File: config.mk
export PLATFORM = asap7
export DESIGN_NAME = dff
export DESIGN_NICKNAME = d
export VERILOG_FILES = /design/src/rtl/dff.sv
export SDC_FILE = /design/constraint.sdc
export NUM_CORES = 1
export LEC_CHECK = 0
export BUFFER_PORTS_ARGS = -buffer_cell BUFx2_ASAP7_75t_R
export CAP_MARGIN = 0
export CELL_PAD_IN_SITES_DETAIL_PLACEMENT = 2
export CELL_PAD_IN_SITES_GLOBAL_PLACEMENT = 2
export CORE_ASPECT_RATIO = 1.4
export CORE_MARGIN = 1
export CORE_UTILIZATION = 25
export CORNER = TC
export DETAILED_ROUTE_END_ITERATION = 10
export MAX_ROUTING_LAYER = M5
export PLACE_DENSITY = 0.73
export SYNTH_ARGS = -nofsm -noshare
export SYNTH_HDL_FRONTEND = slang
export SYNTH_SLANG_ARGS = --single-unit
File: constraint.sdc
# times in ps, capacitances in fF
create_clock -name clk -period 130 [get_ports clk]
set_input_delay 6.5 -clock clk [delete_from_list [all_inputs] [get_ports clk]]
set_output_delay 6.5 -clock clk [all_outputs]
set_load 1 [all_outputs]
File: src/rtl/dff.sv
// Purpose : single WIDTH-bit storage register with synchronous active-low reset,
//           synchronous preset and a load enable.
// Latency : one rising clk edge from the sampled inputs to q. No backpressure: the
//           register accepts new data on every enabled edge.
//
// Ports
//   clk  - single clock; all state changes on its rising edge only
//   rst  - synchronous reset, active-low; loads RESET_VALUE (highest priority)
//   set  - synchronous preset, active-high; loads SET_VALUE
//   en   - load enable, active-high; captures d
//   d    - data to capture
//   q    - registered output, driven straight from the storage register
//
// Priority at each edge: rst low > set high > en high > hold.
module dff #(
    parameter int               WIDTH       = 8,
    parameter logic [WIDTH-1:0] RESET_VALUE = '0,
    parameter logic [WIDTH-1:0] SET_VALUE   = '1
) (
    input  logic             clk,
    input  logic             rst,
    input  logic             set,
    input  logic             en,
    input  logic [WIDTH-1:0] d,
    output logic [WIDTH-1:0] q
);

    logic [WIDTH-1:0] r_q;

    // Reset is tested first, so an unknown value on set or en cannot leak into
    // the reset load. The whole word is written at once; there are no per-bit enables.
    always_ff @(posedge clk) begin
        if (!rst) begin
            r_q <= RESET_VALUE;
        end else if (set) begin
            r_q <= SET_VALUE;
        end else if (en) begin
            r_q <= d;
        end
    end

    // q comes only from the flop, so there is no combinational path from any input.
    assign q = r_q;

endmodule

==> metrics.txt, run 1 <==
most common cell after layout, fill and taps aside BUFx3; TritonCTS buffer count 3; Synth top area share 37.12%; WP buf/inv 2; synthesized area per cell 0.1496 µm²; Clk Latency, worst-skew pair 37 ps; CP Cell Sequence INVx1, BUFx3; post-route antenna net violation count 0; max reg flops 8; leak pwr 6.986 nW; number of global-route vias before repair 507; share of cells above drive strength 1 65.71%; fin area 9.594 µm²; Overall Power 0.0001745 W; boundary pin count 20; CP Capture Type primary output; Seq cells post-synth 8; Post-DP Area 8.558 µm²; WP depth 2; synthesized area 6.284 µm²; Worst Tran Pin Value 73.29 ps; Rel. slew slack 77.10%; placed wire-length estimate 92.90 µm; # rows 21; unrepaired setup endpoints after global routing yes; die width 6.237 µm; DRT Wirelength 124 µm; Final nets 84; Final Slew Violations 0; worst endpoint required time 124 ps; drt drc 0; Max Clk Rate 7797 MHz; core box area 23.58 µm²; root buffer cell BUFx2; Crit-path slowest cell DFFHQNx1; Filler Cell Count 166; final worst slack 1.737 ps; GRT Util Overall 4.709%; Clock Path Buffers 2; first-pass GRT wire length 206 µm; type of the worst setup path flip-flop to primary output; CTS tree done; Worst VDD drop 4469 µV; GPL Wtd Cong 0.4853; Synth Instances 42; WL per Instance 1.107 µm; Setup WS pre-CTS 0.1768 ps; Final min period 128.3 ps; routed via count 437; Cell Pwr Density 18,180 nW/µm²; port bufs 19; final setup TNS 0 ps; Yosys cell types 8; Worst path max stage delay 54 ps; Arr. time, crit path 122 ps; ant diodes 0; Die Span Y 7.932 µm; most used cells in the layout excluding fill and tap cells 16 x BUFx3, 14 x BUFx2; Synthesis Warnings 1; Final Hold Vio Count 0; Worst setup SP type flip-flop; Clock transition at path regs 15 ps; run status finished, final reports clean; Max-Cap Viols 0; Worst path top cell family by delay flip-flops; worst min-delay path category input port to flip-flop; worst-path maximum fanout 2; Tcrit/Tclk final 98.66%; Num Clock Sinks 8; largest area contributor in the synthesized netlist DFFHQNx1; Hold WS 5.895 ps; Synth area leaders DFFHQNx1 37%, OA31x2 28%, NOR2x1 11%; First DRT Iteration DRCs 3; FF-to-FF path depth 3; Worst Skew 0 ps; via/cell ratio 3.902; total gr overflow 0; cell depth of the worst hold path 2; H-tree levels 1; Die ar. 49.47 µm²; Post-Syn Nets 54; Seq/Total Area, Yosys 37.12%; Pre-antenna DRT Iters 2; largest net degree at the start of global routing 17; Initial Utilization 26.65%; Area Overhead vs Synth 52.67%; Final Setup Violations 0
## worst register-to-register path: cells and delay by family, from the launching register on
| kind | cells | stage delay, ps |
|---|---|---|
| AOI/OAI and AO/OA | 1 | 29 |
| buffers and inverters | 1 | 23 |
| and+or+nand+nor | 1 | 12 |
| DFF | 1 | 54 |
## synth_stat cells
library cell / number
NOR2x1: 8
BUFx2: 1
OA31x2: 8
DFFHQNx1: 8
AND2x4: 2
INVx1: 8
AND2x2: 6
BUFx12f: 1
## layout make-up
type                    instances  area (µm²)  share of cell area, %
clock buffers                   3      0.2187                  2.280
inverters                       8      0.3499                  3.647
multi-input cells              24       3.266                  34.04
flip-flops and latches          8       2.333                  24.32
well taps                      42       1.225                  12.77
repair buffers                 27       2.202                  22.95
## layer usage
| layer | GRT usage, % | up-vias | routed length (µm) |
|---|---|---|---|
| M1 | - | 188 | - |
| M2 | 6.270 | 216 | 45 |
| M3 | 7.110 | 22 | 57 |
| M4 | 1.463 | 11 | 9 |
| M5 | 2.944 | 0 | 11 |
| M6 | - | 0 | 0 |
| M7 | - | - | 0 |
## where the power goes
part / switching (W) / internal [W] / total (W) / leakage (nW)
Sequential: 0.00000293 / 0.0000775 / 0.0000804 / 1.84
Clock: 0.0000238 / 0.0000236 / 0.0000474 / 0.205
Combinational: 0.0000177 / 0.0000289 / 0.0000466 / 4.95
Total: 0.0000445 / 0.000130 / 0.000174 / 6.99
## logic make-up (layout without fill, tap and decap cells)
| logic type | after synthesis | count (layout) | share of synthesized area (%) |
|---|---|---|---|
| flip-flops | 8 | 8 | 37.12 |
| buffers and inverters | 10 | 38 | 10.90 |
| AND/OR/NAND/NOR | 16 | 16 | 24.13 |
| AO/OA/AOI/OAI | 8 | 8 | 27.84 |
## final timing paths
| check | slack (ps) | end | startpoint |
|---|---|---|---|
| worst max-delay path | 2 | q[3] | q[3] |
| worst min-delay path | 6 | q[0] | rst |
| worst max register to register | 2 | q[3] | q[3] |
| worst min register to register | 90 | q[1] | q[1] |
## timing repair
action                                  CTS  global route
endpoints found under the setup margin    8            16
gates resized for setup                   1             7
hold buffers                              0             0
setup buffers                             8             0
pin swaps                                 0             7
## stage by stage
step,utilization (%),cells
global placement,36.30,101
finish,40.69,112
floorplan,-,42
detailed placement,36.30,101
global route,40.69,112
CTS,40.26,112
No activity file was read; power rests on OpenSTA's default activity.
==> inputs of run 2 (changes only) <==
--- a/config.mk
+++ b/config.mk
@@ -9,13 +9,12 @@
 export CAP_MARGIN = 0
 export CELL_PAD_IN_SITES_DETAIL_PLACEMENT = 2
 export CELL_PAD_IN_SITES_GLOBAL_PLACEMENT = 2
-export CORE_ASPECT_RATIO = 1.4
 export CORE_MARGIN = 1
-export CORE_UTILIZATION = 25
+export CORE_UTILIZATION = 29
 export CORNER = TC
 export DETAILED_ROUTE_END_ITERATION = 10
 export MAX_ROUTING_LAYER = M5
-export PLACE_DENSITY = 0.73
+export PLACE_DENSITY = 0.82
 export SYNTH_ARGS = -nofsm -noshare
 export SYNTH_HDL_FRONTEND = slang
 export SYNTH_SLANG_ARGS = --single-unit
==> metrics.txt, run 2 (synthesis results as in run 1) <==
Clock Path Buffers 2; die width 6.654 µm; Filler Cell Count 136; Final min period 132.2 ps; Pre-antenna DRT Iters 1; unrepaired setup endpoints after global routing yes; H-tree levels 1; worst-path maximum fanout 2; placed insts 91; number of global-route vias before repair 498; post-route antenna net violation count 0; sequential cell area 2.333 µm²; port bufs 19; First DRT Iteration DRCs 0; Die ar. 44.28 µm²; Clock transition at path regs 16 ps; GRT Util Overall 5.305%; worst min-delay path category input port to flip-flop; via/cell ratio 4.505; Final Slew Violations 0; share of cells above drive strength 1 66.67%; Hold WS 4.971 ps; Initial Utilization 31.69%; type of the worst setup path flip-flop to primary output; first-pass GRT wire length 205 µm; Final nets 83; Hold Buf Count CTS 0; GPL Wtd Cong 0.4786; Area Overhead vs Synth 47.56%; cell depth of the worst hold path 2; run status complete, but fails checks; Cell Pwr Density 18,960 nW/µm²; largest net degree at the start of global routing 17; CP Capture Type primary output; Max Clk Rate 7565 MHz; # rows 16; drt drc 0; Worst Skew 0 ps; Final Setup Violations 2; Final Hold Vio Count 0; Post-Layout Cell Count 101; Tcrit/Tclk final 101.7%; Setup WS pre-CTS -1.174 ps; final worst slack -2.193 ps; TritonCTS buffer count 3; CTS tree done; most common cell after layout, fill and taps aside BUFx3; Worst setup SP type flip-flop; Die Span Y 6.654 µm; leak pwr 6.924 nW; Rel. slew slack 75.64%; failing checks setup timing; FF-to-FF path depth 3; total gr overflow 0; root buffer cell BUFx2; placed wire-length estimate 96.20 µm; most used cells in the layout excluding fill and tap cells 15 x BUFx3, 14 x BUFx2, 8 x INVx1, 8 x OA31x2, 8 x DFFHQNx1; combined area of the multi-input logic cells 3.324 µm²; max reg flops 8; Num Clock Sinks 8; routed via count 455; ant diodes 0; Overall Power 0.0001758 W; Max-Cap Viols 0; Arr. time, crit path 126 ps; Core Util, Final 46.76%; worst endpoint required time 124 ps; WL per Instance 1.307 µm; core box area 19.83 µm²; Worst VDD drop 4040 µV; DRT Wirelength 132 µm; boundary pin count 20; Clk Latency, worst-skew pair 38 ps; Worst Tran Pin Value 77.96 ps
## run 2: changes by cell type in the layout (fill, tap and decap cells not counted)
cell | before | now
NOR2x2 | 0 | 1
BUFx3 | 16 | 15
NOR2x1 | 8 | 7
## run 2: report_power, final
group	leakage, nW	switching (W)	internal, W
Clock	0.205	0.0000253	0.0000236
Combinational	4.88	0.0000180	0.0000283
Sequential	1.84	0.00000319	0.0000774
## run 2: layer usage
metal  global-route usage (%)  up-vias  wire length [µm]
M3                      7.652       23                62
M2                      7.180      230                46
M4                      1.068       16                 8
M5                      4.374        0                14
M1                          -      186                 -
M6                          -        0                 0
M7                          -        -                 0
## run 2: final timing paths
check        from    to  slack (ps)
min           rst  q[1]           5
min reg2reg  q[5]  q[5]          79
max reg2reg  q[1]  q[1]         0.5
max          q[1]  q[1]          -2
## run 2: critical path, cell delays in order, from the launching register on
cell and delay, ps:
DFFHQNx1 55, INVx1 14, BUFx3 18
## run 2: per-stage QoR
step	cell area, µm²	TNS (ps)
6_report	9.273	-4.270
5_1_grt	9.273	-70.59
4_1_cts	9.083	-12.05
3_5_place_dp	8.267	-1.180
3_3_place_gp	8.267	0
2_1_floorplan	6.284	0
## run 2: final cells by class
class                           instances  share of cell area (%)
Sequential cell                         8                   25.16
Clock buffer                            3                   2.358
Multi-Input combinational cell         24                   35.85
Tap cell                               32                   10.06
Inverter                                8                   3.774
Timing Repair Buffer                   26                   22.80
## run 2: timing repair
action	4_1_cts	5_1_grt
pin swaps	0	4
setup buffers	6	1
endpoints found under the hold margin	0	0
gates resized for setup	5	4
setup endpoints to repair	8	14
==> inputs of run 3 (changes only) <==
--- a/config.mk
+++ b/config.mk
@@ -9,6 +9,7 @@
 export CAP_MARGIN = 0
 export CELL_PAD_IN_SITES_DETAIL_PLACEMENT = 2
 export CELL_PAD_IN_SITES_GLOBAL_PLACEMENT = 2
+export CORE_ASPECT_RATIO = 1.25
 export CORE_MARGIN = 1
 export CORE_UTILIZATION = 29
 export CORNER = TC
==> metrics.txt, run 3 (synthesis results as in run 1) <==
H-tree levels 1; die width 6.163 µm; DRT Wirelength 123 µm; final worst slack -1.981 ps; Register-to-Register Setup Slack -0.2 ps; number of global-route vias before repair 513; Final Slew Violations 0; Cell Pwr Density 18,490 nW/µm²; placed wire-length estimate 92.80 µm; Final Hold Vio Count 0; worst-path maximum fanout 2; # rows 18; Worst Tran Pin Value 81.89 ps; Core Util, Final 47.81%; Worst setup SP type flip-flop; failing checks setup timing; core box area 19.95 µm²; cell depth of the worst hold path 2; Worst Skew 0 ps; most used cells in the layout excluding fill and tap cells 16 x BUFx3, 14 x BUFx2, 8 x INVx1, 8 x OA31x2, 8 x DFFHQNx1; boundary pin count 20; sequential cell area 2.333 µm²; Max-Cap Viols 0; type of the worst setup path flip-flop to primary output; share of cells above drive strength 1 68.57%; combined area of the multi-input logic cells 3.383 µm²; unrepaired setup endpoints after global routing yes; run status complete, but fails checks; Hold WS 5.069 ps; Tcrit/Tclk final 101.5%; port bufs 19; Final min period 132.0 ps; ant diodes 0; Num Clock Sinks 8; via/cell ratio 4.123; Rel. slew slack 74.41%; Max Clk Rate 7577 MHz; CTS tree done; Clock transition at path regs 15 ps; CP Capture Type primary output; drt drc 0; First DRT Iteration DRCs 0; Clk Latency, worst-skew pair 37 ps; Area Overhead vs Synth 51.74%; worst endpoint required time 124 ps; leak pwr 7.087 nW; largest net degree at the start of global routing 17; Die Span Y 7.204 µm; worst min-delay path category input port to flip-flop; Final Setup Violations 2; first-pass GRT wire length 216 µm; most common cell after layout, fill and taps aside BUFx3; post-route antenna net violation count 0; routed via count 437; Arr. time, crit path 125 ps; max reg flops 8; Final nets 84; GRT Util Overall 5.427%; WL per Instance 1.160 µm; Clock Path Buffers 2; root buffer cell BUFx2; total gr overflow 0; Die ar. 44.40 µm²; TritonCTS buffer count 3; Filler Cell Count 134; GPL Wtd Cong 0.4726; FF-to-FF path depth 3; Hold Buf Count CTS 0; Initial Utilization 31.51%; Pre-antenna DRT Iters 1; Worst VDD drop 5992 µV
run 3: cell count changes in the layout (fill, tap and decap cells not counted), sizes merged:
cell and change:
BUF +1
run 3: per-layer routing:
layer | vias to the layer above | wire, µm | track usage (%)
M3 | 25 | 61 | 8.467
M4 | 13 | 10 | 1.807
M6 | 0 | 0 | -
M5 | 0 | 11 | 3.376
M2 | 210 | 39 | 6.787
M7 | - | 0 | -
M1 | 189 | - | -
run 3: final timing paths:
kind,start,end
max,q[4],q[4]
min,rst,q[6]
max reg2reg,q[4],q[4]
min reg2reg,q[3],q[3]
run 3: layout make-up:
type	count	share of cell area (%)
clock buffer	3	2.294
inverter	8	3.670
multi-input combinational	24	35.47
sequential	8	24.46
tap	36	11.01
timing repair buffer	27	23.09
run 3: timing repair:
| action | CTS | global route |
|---|---|---|
| setup buffers | 8 | 0 |
| hold endpoints to repair | 0 | 0 |
| pin swaps | 0 | 6 |
| setup endpoints to repair | 8 | 16 |
| gates resized for setup | 5 | 5 |
run 3: stage by stage:
| stage | instance area (µm²) | total power [W] | instances | TNS (ps) | setup slack (ps) |
|---|---|---|---|---|---|
| after global placement | 8.384 | 0.0001190 | 95 | 0 | 2.063 |
| after global routing | 9.535 | 0.0001830 | 106 | -57.63 | -9.076 |
| after CTS | 9.375 | 0.0001758 | 106 | -0.4001 | -0.4001 |
| after detailed placement | 8.384 | 0.0001197 | 95 | 0 | 0.1733 |
| final | 9.535 | 0.0001763 | 106 | -2.127 | -1.981 |
| after floorplan | 6.284 | 0.0001075 | 42 | 0 | 18.41 |
run 3: worst max-delay path, stage by stage, from the launching register on:
cell and delay [ps]:
DFFHQNx1 55, INVx1 14, BUFx3 18
run 3: where the power goes:
part	switching [W]	internal (W)	total, W
Clock	0.0000244	0.0000236	0.0000480
Sequential	0.00000305	0.0000775	0.0000805
Combinational	0.0000185	0.0000293	0.0000478
Total	0.0000460	0.000130	0.000176
